$ cat src/rtl/button_debounce_if.sv
// Push-button conditioning bus.
//   button_in     : raw, asynchronous, bouncing, active-high push-button
//   button_level  : debounced level
//   press_pulse   : one-cycle pulse per accepted press
//   release_pulse : one-cycle pulse per accepted release
//   nxt_pulse     : press pulse OR auto-repeat pulse (display "advance message")
// master drives the button and observes the outputs; slave is the debouncer.
interface button_debounce_if;
  logic button_in;
  logic button_level;
  logic press_pulse;
  logic release_pulse;
  logic nxt_pulse;

  modport master (output button_in,
                  input  button_level, press_pulse, release_pulse, nxt_pulse);
  modport slave  (input  button_in,
                  output button_level, press_pulse, release_pulse, nxt_pulse);
endinterface

$ cat src/rtl/button_debounce.sv
// Conditions a raw bouncing push-button: 2-FF synchroniser, debounce FSM,
// registered press/release pulses, debounced level and optional hold-to-repeat.
// Ports:
//   fpga_clk : system clock, rising edge
//   reset    : synchronous, active-high, highest priority
//   bus      : button_debounce_if.slave (button_in in; level/pulses out)
module button_debounce #(
  parameter int DEBOUNCE_CYCLES = 500000,
  parameter int REPEAT_EN       = 1,
  parameter int REPEAT_DELAY    = 25000000,
  parameter int REPEAT_PERIOD   = 10000000,
  parameter int CNT_W           = 25
) (
  input  logic               fpga_clk,
  input  logic               reset,
  button_debounce_if.slave   bus
);

  typedef enum logic [1:0] {IDLE, PRESS_WAIT, HELD, RELEASE_WAIT} state_e;

  localparam logic [CNT_W-1:0] DB_MAX     = CNT_W'(DEBOUNCE_CYCLES);
  // Repeat counter counts HELD edges from 0; the pulse fires on the edge where
  // it would reach the interval, so compare against interval-1.
  localparam logic [CNT_W-1:0] REP_DLY_M1 = CNT_W'(REPEAT_DELAY - 1);
  localparam logic [CNT_W-1:0] REP_PER_M1 = CNT_W'(REPEAT_PERIOD - 1);

  logic             sync1_q, sync2_q;
  state_e           state_q, state_d;
  logic [CNT_W-1:0] db_cnt_q, db_cnt_d;
  logic [CNT_W-1:0] rep_cnt_q, rep_cnt_d;
  logic             rep_first_q, rep_first_d;  // still waiting for first repeat of this hold
  logic             level_q, level_d;
  logic             press_q, press_d;
  logic             release_q, release_d;
  logic             nxt_q, nxt_d;
  logic             rep_hit;

  // State register, counters, synchroniser and registered outputs
  always_ff @(posedge fpga_clk) begin
    if (reset) begin
      sync1_q     <= 1'b0;
      sync2_q     <= 1'b0;
      state_q     <= IDLE;
      db_cnt_q    <= '0;
      rep_cnt_q   <= '0;
      rep_first_q <= 1'b0;
      level_q     <= 1'b0;
      press_q     <= 1'b0;
      release_q   <= 1'b0;
      nxt_q       <= 1'b0;
    end else begin
      sync1_q     <= bus.button_in;
      sync2_q     <= sync1_q;
      state_q     <= state_d;
      db_cnt_q    <= db_cnt_d;
      rep_cnt_q   <= rep_cnt_d;
      rep_first_q <= rep_first_d;
      level_q     <= level_d;
      press_q     <= press_d;
      release_q   <= release_d;
      nxt_q       <= nxt_d;
    end
  end

  // Repeat fires only while held with the button still seen high; it can never
  // coincide with a press, which happens on the PRESS_WAIT->HELD edge.
  always_comb begin
    rep_hit = 1'b0;
    if (REPEAT_EN != 0 && state_q == HELD && sync2_q)
      rep_hit = (rep_cnt_q == (rep_first_q ? REP_DLY_M1 : REP_PER_M1));
  end

  // Next-state and counter logic
  always_comb begin
    state_d     = state_q;
    db_cnt_d    = db_cnt_q;
    rep_cnt_d   = rep_cnt_q;
    rep_first_d = rep_first_q;
    case (state_q)
      IDLE: begin
        if (sync2_q) begin
          state_d  = PRESS_WAIT;
          db_cnt_d = CNT_W'(1);
        end else begin
          db_cnt_d = '0;
        end
      end
      PRESS_WAIT: begin
        if (!sync2_q) begin
          state_d  = IDLE;
          db_cnt_d = '0;
        end else if (db_cnt_q == DB_MAX) begin
          state_d     = HELD;
          db_cnt_d    = '0;
          rep_cnt_d   = '0;
          rep_first_d = 1'b1;
        end else begin
          db_cnt_d = db_cnt_q + CNT_W'(1);
        end
      end
      HELD: begin
        if (!sync2_q) begin
          state_d  = RELEASE_WAIT;
          db_cnt_d = CNT_W'(1);
        end else if (REPEAT_EN != 0) begin
          if (rep_hit) begin
            rep_cnt_d   = '0;
            rep_first_d = 1'b0;
          end else begin
            rep_cnt_d = rep_cnt_q + CNT_W'(1);
          end
        end
      end
      RELEASE_WAIT: begin
        // Repeat counter is left untouched so a bounce resumes the hold timing.
        if (sync2_q) begin
          state_d  = HELD;
          db_cnt_d = '0;
        end else if (db_cnt_q == DB_MAX) begin
          state_d  = IDLE;
          db_cnt_d = '0;
        end else begin
          db_cnt_d = db_cnt_q + CNT_W'(1);
        end
      end
      default: begin
        state_d  = IDLE;
        db_cnt_d = '0;
      end
    endcase
  end

  // Output logic (registered next cycle)
  always_comb begin
    press_d   = (state_q == PRESS_WAIT) && sync2_q && (db_cnt_q == DB_MAX);
    release_d = (state_q == RELEASE_WAIT) && !sync2_q && (db_cnt_q == DB_MAX);
    level_d   = (state_d == HELD) || (state_d == RELEASE_WAIT);
    nxt_d     = press_d | rep_hit;
  end

  assign bus.button_level  = level_q;
  assign bus.press_pulse   = press_q;
  assign bus.release_pulse = release_q;
  assign bus.nxt_pulse     = nxt_q;

endmodule

$ cat src/flat_wrapper.sv
// flat-port wrapper written by rule: the top's interface ports become plain ports
module button_debounce_flat 
#(
  parameter int DEBOUNCE_CYCLES = 500000,
  parameter int REPEAT_EN       = 1,
  parameter int REPEAT_DELAY    = 25000000,
  parameter int REPEAT_PERIOD   = 10000000,
  parameter int CNT_W           = 25
)
  (fpga_clk, reset, bus_button_in, bus_button_level, bus_press_pulse, bus_release_pulse, bus_nxt_pulse);
  button_debounce_if bus_i ();
  input  logic fpga_clk;
  input  logic reset;
  input wire logic [$bits(bus_i.button_in)-1:0] bus_button_in;
  output wire logic [$bits(bus_i.button_level)-1:0] bus_button_level;
  output wire logic [$bits(bus_i.press_pulse)-1:0] bus_press_pulse;
  output wire logic [$bits(bus_i.release_pulse)-1:0] bus_release_pulse;
  output wire logic [$bits(bus_i.nxt_pulse)-1:0] bus_nxt_pulse;
  assign bus_i.button_in = bus_button_in;
  assign bus_button_level = bus_i.button_level;
  assign bus_press_pulse = bus_i.press_pulse;
  assign bus_release_pulse = bus_i.release_pulse;
  assign bus_nxt_pulse = bus_i.nxt_pulse;
  button_debounce #(.DEBOUNCE_CYCLES(DEBOUNCE_CYCLES), .REPEAT_EN(REPEAT_EN), .REPEAT_DELAY(REPEAT_DELAY), .REPEAT_PERIOD(REPEAT_PERIOD), .CNT_W(CNT_W)) u_core (.fpga_clk(fpga_clk), .reset(reset), .bus(bus_i));
endmodule
$ cat config.mk
export PLATFORM = ihp-sg13g2
export DESIGN_NAME = button_debounce_flat
export DESIGN_NICKNAME = d
export VERILOG_FILES = /design/src/rtl/button_debounce_if.sv /design/src/rtl/button_debounce.sv /design/src/flat_wrapper.sv
export SDC_FILE = /design/constraint.sdc
export NUM_CORES = 1
export LEC_CHECK = 0
export BUFFER_PORTS_ARGS = -buffer_cell sg13g2_buf_1
export CELL_PAD_IN_SITES_DETAIL_PLACEMENT = 1
export CELL_PAD_IN_SITES_GLOBAL_PLACEMENT = 1
export CORE_MARGIN = 35
export CORE_UTILIZATION = 28
export DETAILED_ROUTE_END_ITERATION = 6
export PLACE_DENSITY_LB_ADDON = 0.2
export RECOVER_POWER = 25
export SLEW_MARGIN = 20
export SYNTH_ARGS = -nofsm -noshare
export SYNTH_HDL_FRONTEND = slang
export SYNTH_SLANG_ARGS = --single-unit
$ cat constraint.sdc
create_clock -name fpga_clk -period 4.2 [get_ports fpga_clk]
set_clock_uncertainty 0.15 [all_clocks]
set_input_delay 0.21 -clock fpga_clk [delete_from_list [all_inputs] [get_ports fpga_clk]]
set_output_delay 0.21 -clock fpga_clk [all_outputs]
set_load 0.02 [all_outputs]
==> flow_results.org, run 1 <==
** Outcome
- The flow ran to the end, but the final reports show violations.
- Violated checks :: fanout limit

** STA
- Unrepaired setup endpoints after global routing :: no
- The number of max-fanout violations in the final report came to 1.
- Summed over all failing endpoints, the final setup total negative slack is 0 ns.
- Actual slew at the worst max-slew pin :: 0.404 ns
- The worst path needs 1.84 ns of the cycle, external delays included.
- The count of endpoints failing hold in the final timing report came to 0.
- The max-slew violation count was 0.
- Timing would allow up to 544 MHz.
- Finish-stage setup viols :: 0
- The final critical path takes up 43.8% of the cycle.
- The worst pin sits at a relative slew slack of 83.9%.

** Hold path
- Count of cells along the worst hold path :: 2
- The path class of the tightest hold or removal check is primary input to register.

** Floorplanning
- The die covers 45300 um2.
- Die H :: 213 um
- Across the placement rows, the number of tap cells is 0.
- # IOs :: 7
- The region available for standard cell placement spans 19900 um2.
- Horizontal die dimension :: 213 um
- In this run the core area contains 37 standard-cell rows.
- For this configuration, the core starts out at a cell density of 28.6%.

** Routing
- After detailed routing, the total wire length is 10400 um.
- For this run, the detailed router's first-pass iteration total came to 4.
- In the routed layout, each cell is associated on average with a via count of 5.80.
- Residual antenna-violating net count after detailed routing :: 0
- Drt drc :: 0
- After detailed routing, the average wire length per cell comes to 23.9 um.
- For this block, the initial DRC count from the detailed router was 90.
- Summing over every cut layer, the via total after detailed routing is 2533.

** Global route
- Entering global routing, the biggest net connects 17 pins.
- For this run the aggregate overflow at the end of global routing stands at 0.
- For this run, the total global-route usage over all layers was measured as 3.26%.
- Via count of the first global-routing pass :: 2722
- The number of antenna violations at the first check in global routing was 0.
- The first global-routing pass estimated 16900 um of wire.

** Job
- Count of maximum capacitance violations :: 0

** Setup path
- Category of the critical setup timing path :: register to register
- CP endpoint kind :: register
- Cell type of the slowest stage on the worst timing path :: sg13g2_nor3_1
- For the worst setup path, the data arrival time is 1.85 ns.
- Crit. path cell count :: 7
- Register-to-Register Path Depth :: 7
- For this run, the slowest stage of the critical path takes 0.37 ns.
- Critical-path maximum fanout :: 8
- Together, buffers and inverters on the worst path number 1.
- For the worst setup path, the data required time is 4.21 ns.
- Among cell families on the critical path, the largest total delay comes from simple AND/OR/NAND/NOR gates.
- Nature of the critical path startpoint :: register
- Walking the worst path, the cells encountered are nand3b_1 > buf_1 > nand4_1 > nor3_1 > nand4_1 > nand3b_1 > o21ai_1.

** Layout
- Relative area change from synthesis to final layout :: 21.3%
- With fillers left out, the area of the finished cells amounts to 6930 um2.
- Net count, final :: 436
- For this run, the number of standard cells in the final layout without fillers is 437.
- The repair_antennas step left the layout with diodes totalling 0.
- Of the cells placed in the final design, the portion with a size suffix greater than 1 is 5.03%.
- Layout Utilization :: 34.8%

** Clock network
- Number of buffers inserted during clock tree synthesis :: 17
- Cells resized by post-CTS repair :: 0
- Clock latency on the worst-skew pair :: 0.30 ns
- Total clock sinks :: 58
- Deepest level of the CTS H-tree :: 4
- Clock input transition at the sequential cells of the worst setup and hold paths :: 0.03 ns
- The tree is rooted in a sg13g2_buf_8.
- Counting along the longest clock path gives a buffer depth of 2.
- TritonCTS clock tree :: done

** Yosys
- After synthesis, the mean cell area works out to 16.2 um2.
- Post-synthesis cell count :: 353
- Most used flip-flop cell after synthesis :: sg13g2_dfrbpq_1
- The mapped netlist covers 5710 um2.
- Summed over all instances, the cell type with the most area after synthesis is sg13g2_dfrbpq_1.
- After synthesis, the most frequently instantiated cells are sg13g2_dfrbpq_1, sg13g2_nor2_1, sg13g2_o21ai_1.
- Among all cell types in the netlist, the one instantiated most often is sg13g2_dfrbpq_1.
- For this run, the number of Yosys warnings is 1.
- Yosys top cell area share :: 49.7%
- Area contributors post-synth :: sg13g2_dfrbpq_1, sg13g2_nor2_1, sg13g2_o21ai_1
- In this run, synthesis produced a sequential element count of 58.
- Share of synthesized area occupied by flip-flops and latches :: 49.7%
- Distinct cell type count after synthesis :: 32

** Power
- Power Internal :: 0.00133 W
- Pwr dens :: 227 nW/um2
- Summed over all cells, the static leakage comes to 803 nW.
- Overall power consumption :: 0.00157 W
- Of the total power, combinational logic draws 1.3%.
- Clock share of power :: 50.6%
- Across the VDD grid, the largest voltage drop is 5.02 mV.
- Switching power :: 0.000240 W
- Registers are responsible for 48.1% of the overall power.
- Of the total power, the share spent switching nets is 15.3%.

** Place
- At the end of routability-driven placement, the weighted congestion stood at 0.456.
- Instance count after placement with tap cells included :: 413
- The placed instances occupy a cell area of 6130 um2.
- Port-buffer cells :: 6
- Detailed placement finished with a half-perimeter wire length of 7860 um.
-- final timing paths --
kind | startpoint | end | slack (ns)
worst max-delay path | u_core.state_q[0] | u_core.db_cnt_q[18] | 2.36
worst min-delay path | reset | u_core.db_cnt_q[19] | 0.009
worst max register to register | u_core.state_q[0] | u_core.db_cnt_q[18] | 2.36
worst min register to register | u_core.sync1_q | u_core.sync2_q | 0.11
-- routing by layer --
layer,GRT usage (%),vias up,part of all wire (%),routed length (um)
Metal1,-,1383,-,-
Metal2,8.02,1147,57,5910
Metal3,5.28,3,43,4510
Metal4,0,0,0.12,13
Metal5,0,-,0,0
-- sequential cells by signal, indices dropped and copies added, names as in the netlist --
register                  cells
u_core.db_cnt_q              25
u_core.state_q                1
u_core.bus.release_pulse      1
u_core.sync2_q                1
u_core.bus.press_pulse        1
u_core.bus.nxt_pulse          1
u_core.rep_first_q            1
u_core.bus.button_level       1
u_core.rep_cnt_q             25
u_core.sync1_q                1
-- cell families after synthesis --
family	Yosys count	synth area share, %
simple gates	176	28.9
flops	58	49.7
compound gates	53	8.83
buf+inv	31	3.53
xor+xnor	30	7.62
mux	4	1.27
other cells	1	0.127
-- cells in the final DEF, fill, tap and decap left out, types with 13 or more instances in the layout --
cell type        netlist  layout
sg13g2_xnor2_1        14      14
sg13g2_buf_1           5      13
sg13g2_nor2_1         50      50
sg13g2_and2_1         14      14
sg13g2_buf_16          0      16
sg13g2_o21ai_1        27      27
sg13g2_xor2_1         16      16
sg13g2_nand3_1        14      14
sg13g2_dfrbpq_1       58      58
sg13g2_inv_1          21      27
sg13g2_nor4_1         16      16
sg13g2_nand2_1        19      19
sg13g2_tiehi           1      58
sg13g2_a21oi_1        16      16
-- final cells by class --
class,instances,area [um2]
fillers,1436,13000
clock buffers,17,749
repair buffers,14,111
flip-flops and latches,58,2840
inverters,21,114
clock inverters,6,32.7
tie cells,58,421
multi-input cells,263,2660
-- what timing repair did --
item,4_1_cts,5_1_grt
hold buffers,1,0
endpoints found under the hold margin,1,0
setup buffers,0,0
-- power by group through the flow --
stage / logic, W / registers (W) / clock network (W)
floorplan: 0.0000151 / 0.000763 / 0
global placement: 0.0000184 / 0.000764 / 0
detailed placement: 0.0000188 / 0.000764 / 0
CTS: 0.0000195 / 0.000757 / 0.000811
global route: 0.0000236 / 0.000757 / 0.000841
finish: 0.0000199 / 0.000757 / 0.000796
-- stage by stage --
step           worst slack (ns)  hold WS (ns)
2_1_floorplan              2.70        0.0964
3_3_place_gp               2.34         0.102
3_5_place_dp               2.34         0.105
4_1_cts                    2.32       0.00514
5_1_grt                    2.11       0.00490
6_report                   2.36       0.00945
Power figures use the tool's default switching activity.
==> inputs of run 2 (changes only) <==
==> constraint.sdc (replaced) <==
create_clock -name fpga_clk -period 1.7 [get_ports fpga_clk]
set_clock_uncertainty 0.15 [all_clocks]
set_input_delay 0.085 -clock fpga_clk [delete_from_list [all_inputs] [get_ports fpga_clk]]
set_output_delay 0.085 -clock fpga_clk [all_outputs]
set_load 0.02 [all_outputs]
==> run 2 against run 1 <==
  * The run still ends with fanout limit unresolved
  * Clock power rose by 150%
  * Global-route usage barely moved
  * Highest routed layer unchanged
  * Largest cell class unchanged
  * Wire length fell by 0.31%
==> flow_results.org, run 2 (synthesis results as in run 1) <==
** Outcome
- The run finished, with violations left.
- The final reports fail on fanout limit.

** STA
- The worst path meets setup with 0.117 ns of slack.
- Hold Violations, Final :: 0
- The number of max-fanout violations in the final report came to 1.
- Worst slew margin relative to its limit :: 85.5%
- Subtracting the final worst setup slack from the clock period gives 1.58 ns.
- Actual slew at the worst max-slew pin :: 0.363 ns
- Setup repair after global routing could not meet its margin everywhere.
- Number of pins exceeding their max-slew limit in the final report :: 0
- Max frequency :: 632 MHz
- Post-route fraction of the period consumed by the critical path :: 93.1%
- Finish-stage setup viols :: 0

** Layout
- The repair_antennas step left the layout with diodes totalling 0.
- The net count of the finished layout is 465.
- Layout Utilization :: 36.0%
- Relative to the synthesized area, the layout overhead comes to 25.7%.
- In the layout the commonest cells are sg13g2_dfrbpq_1, sg13g2_tiehi, sg13g2_nor2_1.
- Finished Cell Area :: 7180 um2
- Fraction of layout cells with a size suffix above 1 :: 6.87%
- In the final layout, the registers with the most flip-flops are u_core.db_cnt_q: 25 flops, u_core.rep_cnt_q: 25 flops.
- Number of fill cells in the layout :: 1418

** Setup path
- CP endpoint kind :: register
- The worst setup path is launched from a register.
- At the worst endpoint, the required time is 1.71 ns.
- Data arrives at the worst endpoint at 1.60 ns.
- Along the worst path, the maximum fanout reaches 6.
- The critical path in this run is classified as register to register.

** Place
- Once detailed placement completed, the half-perimeter wirelength came to 8050 um.
- Worst setup slack before clock tree synthesis :: 0.0822 ns
- Standard cell area after detailed placement :: 6330 um2
- Port-buffer cells :: 6
- The congestion estimate from routability-driven global placement came to 0.456.

** Floorplanning
- Core Box Area :: 19900 um2
- Die Footprint :: 45300 um2
- Measured along the x axis, the die boundary spans 213 um.
- Die H :: 213 um
- Effective utilization at floorplan :: 28.6%
- # IOs :: 7
- The floorplan has 37 rows.
- Tap cells :: 0

** Global route
- Via count of the first global-routing pass :: 2832
- First-pass GRT wire length :: 17100 um
- For this run the aggregate overflow at the end of global routing stands at 0.
- Number of antenna violations at the first check in global routing :: 0
- Entering global routing, the biggest net connects 17 pins.
- Across every metal layer, demand over resource in global routing totals 3.25%.

** Hold path
- Class of the worst hold path :: register to register

** Clock network
- Clock input transition at the sequential cells of the worst setup and hold paths :: 0.03 ns
- CTS built an H-tree with a depth of 4.
- Total clock sinks :: 58
- TritonCTS clock tree :: done
- Clock latency on the worst-skew pair :: 0.29 ns
- Root buffer selected by CTS :: sg13g2_buf_8
- The longest clock path from root to sink contains 2 buffers.
- Number of buffers inserted during clock tree synthesis :: 17

** Routing
- Total iterations of the first detailed-routing run :: 4
- Dividing the detail-routed wire length by the instance count gives 22.3 um.
- Across all layers, the routed design uses 2559 vias.
- In the routed design, unresolved DRC markers number 0.
- Using the TritonRoute via totals, the vias-per-cell ratio works out to 5.49.
- Metal4 wire length :: 55 um
- Summed over all nets, wire length on Metal3 after detailed routing comes to 4400 um.
- Wires add up to 10400 um.
- Residual antenna-violating net count after detailed routing :: 0
- For this block, the initial DRC count from the detailed router was 102.
- For this block, wires on Metal2 add up to 5940 um.

** Power
- Leakage :: 789 nW
- For this design the ratio of total power to cell area is 541 nW/um2.
- Across the VDD grid, the largest voltage drop is 11.7 mV.

** Job
- The tool flagged a number of max-cap violations equal to 0.
==> run 2: path summary, 6_finish.rpt <==
path	from	endpoint	slack [ns]	depth (start not counted)
min reg2reg	u_core.sync1_q	u_core.sync2_q	0.11	1
max reg2reg	u_core.db_cnt_q[3]	u_core.db_cnt_q[18]	0.12	6
min	u_core.sync1_q	u_core.sync2_q	0.11	1
max	u_core.db_cnt_q[3]	u_core.db_cnt_q[18]	0.12	6
==> run 2: what timing repair did <==
action                                 in CTS  in global routing
resized for setup                           0                  3
setup buffers                               0                  2
hold buffers                                2                  0
setup endpoints to repair                   0                  9
endpoints found under the hold margin       3                  0
==> run 2: final cells by class <==
class	count	area [um2]	share of cell area (%)
tie cells	58	421	5.86
inverters	21	114	1.59
repair buffers	43	343	4.78
clock buffers	17	749	10.4
multi-input cells	263	2680	37.3
flip-flops and latches	58	2840	39.6
clock inverters	6	32.7	0.455
==> run 2: per-layer routing <==
metal / share of wire, % / vias to the layer above / track usage (%)
Metal5: 0 / - / 0
Metal4: 0.53 / 0 / 0
Metal3: 42 / 23 / 5.25
Metal2: 57 / 1093 / 8.03
Metal1: - / 1443 / -
==> run 2: worst max-delay path, cell delays in order (launching register included) <==
cell             delay, ns
sg13g2_dfrbpq_1       0.22
sg13g2_and3_1         0.21
sg13g2_nand4_1        0.19
sg13g2_nor3_1         0.30
sg13g2_nand4_1        0.20
sg13g2_nand3b_1       0.14
sg13g2_o21ai_1        0.05
==> run 2: power by group <==
group	internal [W]	total (W)	switching, W
Combinational	0.0000151	0.0000536	0.0000384
Sequential	0.00186	0.00187	0.00000603
Clock	0.00142	0.00196	0.000544
==> run 2: through the flow <==
stage,instances,power (W),hold slack (ns),setup TNS (ns)
CTS,464,0.00392,0.114,0
detailed placement,439,0.00193,0.0955,0
finish,466,0.00388,0.111,0
floorplan,410,0.00192,0.0251,0
global route,466,0.00399,0.117,-0.0899
global placement,439,0.00193,0.0956,0
==> inputs of run 3 (changes only) <==
--- a/config.mk
+++ b/config.mk
@@ -5,6 +5,7 @@
 export SDC_FILE = /design/constraint.sdc
 export NUM_CORES = 1
 export LEC_CHECK = 0
+export ABC_AREA = 1
 export BUFFER_PORTS_ARGS = -buffer_cell sg13g2_buf_1
 export CELL_PAD_IN_SITES_DETAIL_PLACEMENT = 1
 export CELL_PAD_IN_SITES_GLOBAL_PLACEMENT = 1
==> run 3 against run 2 <==
  * The run still ends with fanout limit unresolved
  * Worst hold slack improved by 0.013 ns
  * Synthesized area decreased by 0.29%
  * Power down 0.75%
  * First-iteration DRC count fell by 17%
  * Clock power is essentially flat
  * Sequential share of layout area is 0.30 points higher
  * Utilization up 0.72 points
  * Largest power group unchanged
==> flow_results.org, run 3 <==
** Setup path
- CP endpoint kind :: register
- Crit path to :: u_core.rep_cnt_q[16]
- In this run the critical register-to-register path is launched from u_core.db_cnt_q[2].
- The critical path goes through inv_1 > nand3b_1 > nor3_2 > nand4_1 > nand2_1 > buf_2 > nand4_1 > a21oi_1.
- Among all stages on the critical path, the largest delay is contributed by sg13g2_dfrbpq_1.
- CP Data Arrival Time :: 1.55 ns
- In this design, the stage delay of the slowest critical-path cell is 0.18 ns.
- Among cell families on the critical path, the largest total delay comes from simple AND/OR/NAND/NOR gates.
- Buffers & Inverters on Critical Path :: 2
- Critical Path Start :: u_core.db_cnt_q[2]
- Of all nets on the critical path, the largest fanout is 7.
- The setup path with the least slack is of type register to register.
- FF-to-FF setup slack :: 0.17 ns
- The number of cells on the worst reg-to-reg path is 8.
- WP data required :: 1.72 ns
- The worst register-to-register path ends at u_core.rep_cnt_q[16].
- Crit. path cell count :: 8
- Counting stages on the worst path, the most repeated cell is sg13g2_nand4_1.
- STA classifies the critical path startpoint as a register.

** Global route
- Global routing used 3.44% of the available tracks.
- The number of global-route vias before repair was 2991.
- Residual overflow from global routing :: 0
- Entering global routing, the biggest net connects 17 pins.
- First-pass GRT wire length :: 17800 um
- The number of antenna violations at the first check in global routing is 0.

** Yosys
- Distinct cell type count after synthesis :: 30
- Top cell type by total area after synthesis :: sg13g2_dfrbpq_1
- Leading cell type by number of instances after synthesis :: sg13g2_nor2_1
- Seq cells post-synth :: 58
- The cell area that synthesis handed to floorplanning was 5700 um2.
- Post-synthesis cell count :: 401
- Ranked by total cell area, the synthesized netlist is headed by sg13g2_dfrbpq_1, sg13g2_nor2_1, sg13g2_nand2_1.
- Commonest cells in the synthesized netlist :: sg13g2_nor2_1, sg13g2_nand2_1, sg13g2_dfrbpq_1
- Of the post-synthesis cell area, the dominant cell type holds 49.9%.
- Share of synthesized area occupied by flip-flops and latches :: 49.9%
- For this run, the number of Yosys warnings is 1.
- Most used flip-flop cell after synthesis :: sg13g2_dfrbpq_1
- Avg Cell Area, Syn :: 14.2 um2

** Floorplanning
- Horizontal die dimension :: 213 um
- # IOs :: 7
- The die is 213 um tall.
- Count of standard-cell rows :: 36
- Die Footprint :: 45200 um2
- Core Box Area :: 19400 um2
- Effective utilization at floorplan :: 29.4%
- Tap cells :: 0

** Clock network
- Deepest level of the CTS H-tree :: 4
- Clock tree synthesis selected as its root buffer the cell sg13g2_buf_8.
- Clock input transition at the sequential cells of the worst setup and hold paths :: 0.03 ns
- At the later pin of the worst-skew pair, clock insertion delay measures 0.30 ns.
- Counting the buffers created by CTS gives 17.
- Total clock sinks :: 58
- TritonCTS built the clock tree.
- CTS max path bufs :: 2

** Job
- The tool flagged a number of max-cap violations equal to 0.

** Power
- Summed over all cells, the static leakage comes to 748 nW.
- Peak supply drop :: 23.3 mV
- In this run the power density over the cells is 541 nW/um2.
- Power comes to 0.00385 W.

** STA
- Of the available clock period, the critical path in the final layout requires 89.9%.
- After layout, the worst setup slack is 0.173 ns.
- The count of endpoints failing hold in the final timing report was 0.
- The number of max-fanout violations in the final report was 1.
- Hold slack :: 0.123 ns
- Max frequency :: 655 MHz
- Setup violations remaining at the end of the flow were counted as 0.
- Unrepaired setup endpoints after global routing :: no
- In this run the tightest slew margin relative to its limit is 91.4%.
- For the pin with the worst max-slew slack, the measured transition is 0.215 ns.
- The max-slew violation count is 0.
- The worst path needs 1.53 ns of the cycle, external delays included.
- Final setup TNS :: 0 ns

** Outcome
- The checks that failed: fanout limit.
- The flow ran to the end, but the final reports show violations.

** Routing
- Via count :: 2722
- Drt drc :: 0
- Before antenna repair, the detailed router went through 4 iterations.
- For this block, the initial DRC count from the detailed router was 85.
- Residual antenna-violating net count after detailed routing :: 0
- Via-to-Cell Ratio :: 5.36
- Dividing the detail-routed wire length by the instance count gives 21.2 um.
- The routed design has 10800 um of wire.

** Hold path
- Class of the worst hold path :: register to register
- Counting instances, the worst hold path has a depth of 1.
- Hold path start :: u_core.sync1_q

** Layout
- Net count, final :: 507
- In the layout the commonest cells are sg13g2_nand2_1, sg13g2_nor2_1, sg13g2_dfrbpq_1, sg13g2_tiehi, sg13g2_inv_1.
- Number of diodes added for antenna fixing :: 0
- In the final layout, the share of cells above drive strength 1 is 10.0%.
- Largest registers :: u_core.db_cnt_q: 25 flops, u_core.rep_cnt_q: 25 flops
- The library cell used most frequently in the layout, excluding fill and tap cells, is sg13g2_nand2_1.
- Relative area change from synthesis to final layout :: 25.1%
- Number of fill cells in the layout :: 1424
- After routing the design area is 7130 um2.

** Place
- The wire-length estimate of the detail-placed layout is 8350 um.
- During placement, the flow inserted port buffers numbering 6.
- In this run the cell area measured after placement is 6280 um2.
- Prior to clock tree synthesis, the placed netlist has a worst setup slack of 0.0553 ns.
- At the end of routability-driven placement, the weighted congestion stood at 0.459.
run 3: routing by layer:
layer | GRT usage, % | wire, um | vias up
Metal1 | - | - | 1512
Metal2 | 7.84 | 5510 | 1202
Metal3 | 6.06 | 5180 | 8
Metal4 | 0.0478 | 84 | 0
Metal5 | 0 | 0 | -
run 3: logic make-up (layout without fill, tap and decap cells):
group | count (synthesis) | after routing | synth area share (%)
buffers and inverters | 54 | 104 | 5.58
AND/OR/NAND/NOR | 236 | 236 | 35.8
other | 1 | 58 | 0.127
XOR/XNOR | 2 | 2 | 0.510
AO/OA/AOI/OAI | 50 | 50 | 8.06
flip-flops | 58 | 58 | 49.9
run 3: metrics by stage:
step                      cells  util (%)
after floorplan             458         -
after global placement      482      32.4
after detailed placement    482      32.4
after CTS                   507      36.6
after global routing        508      36.7
final                       508      36.7
run 3: where the power goes:
part	internal [W]	switching (W)	total [W]
combinational	0.0000102	0.0000307	0.0000409
sequential	0.00185	0.00000176	0.00185
clock	0.00142	0.000542	0.00196
total	0.00328	0.000575	0.00385
run 3: area by class of cell:
type / count / area [um2] / area share [%]
clock inverter: 6 / 32.7 / 0.458
tie: 58 / 421 / 5.91
timing repair buffer: 34 / 274 / 3.85
inverter: 47 / 258 / 3.62
clock buffer: 17 / 749 / 10.5
multi-input combinational: 288 / 2550 / 35.8
sequential: 58 / 2840 / 39.9
run 3: how the worst min path moves through the flow:
| stage | end |
|---|---|
| after detailed placement | u_core.sync1_q |
| final | u_core.sync2_q |
| after CTS | u_core.sync2_q |
| after global placement | u_core.sync1_q |
| after floorplan | u_core.sync1_q |
| after global routing | u_core.sync1_q |
run 3: repair_timing:
item,CTS,global route
setup buffers,0,1
setup endpoints to repair,0,26
resized for setup,0,6
hold endpoints to repair,4,0
hold buffers,2,0
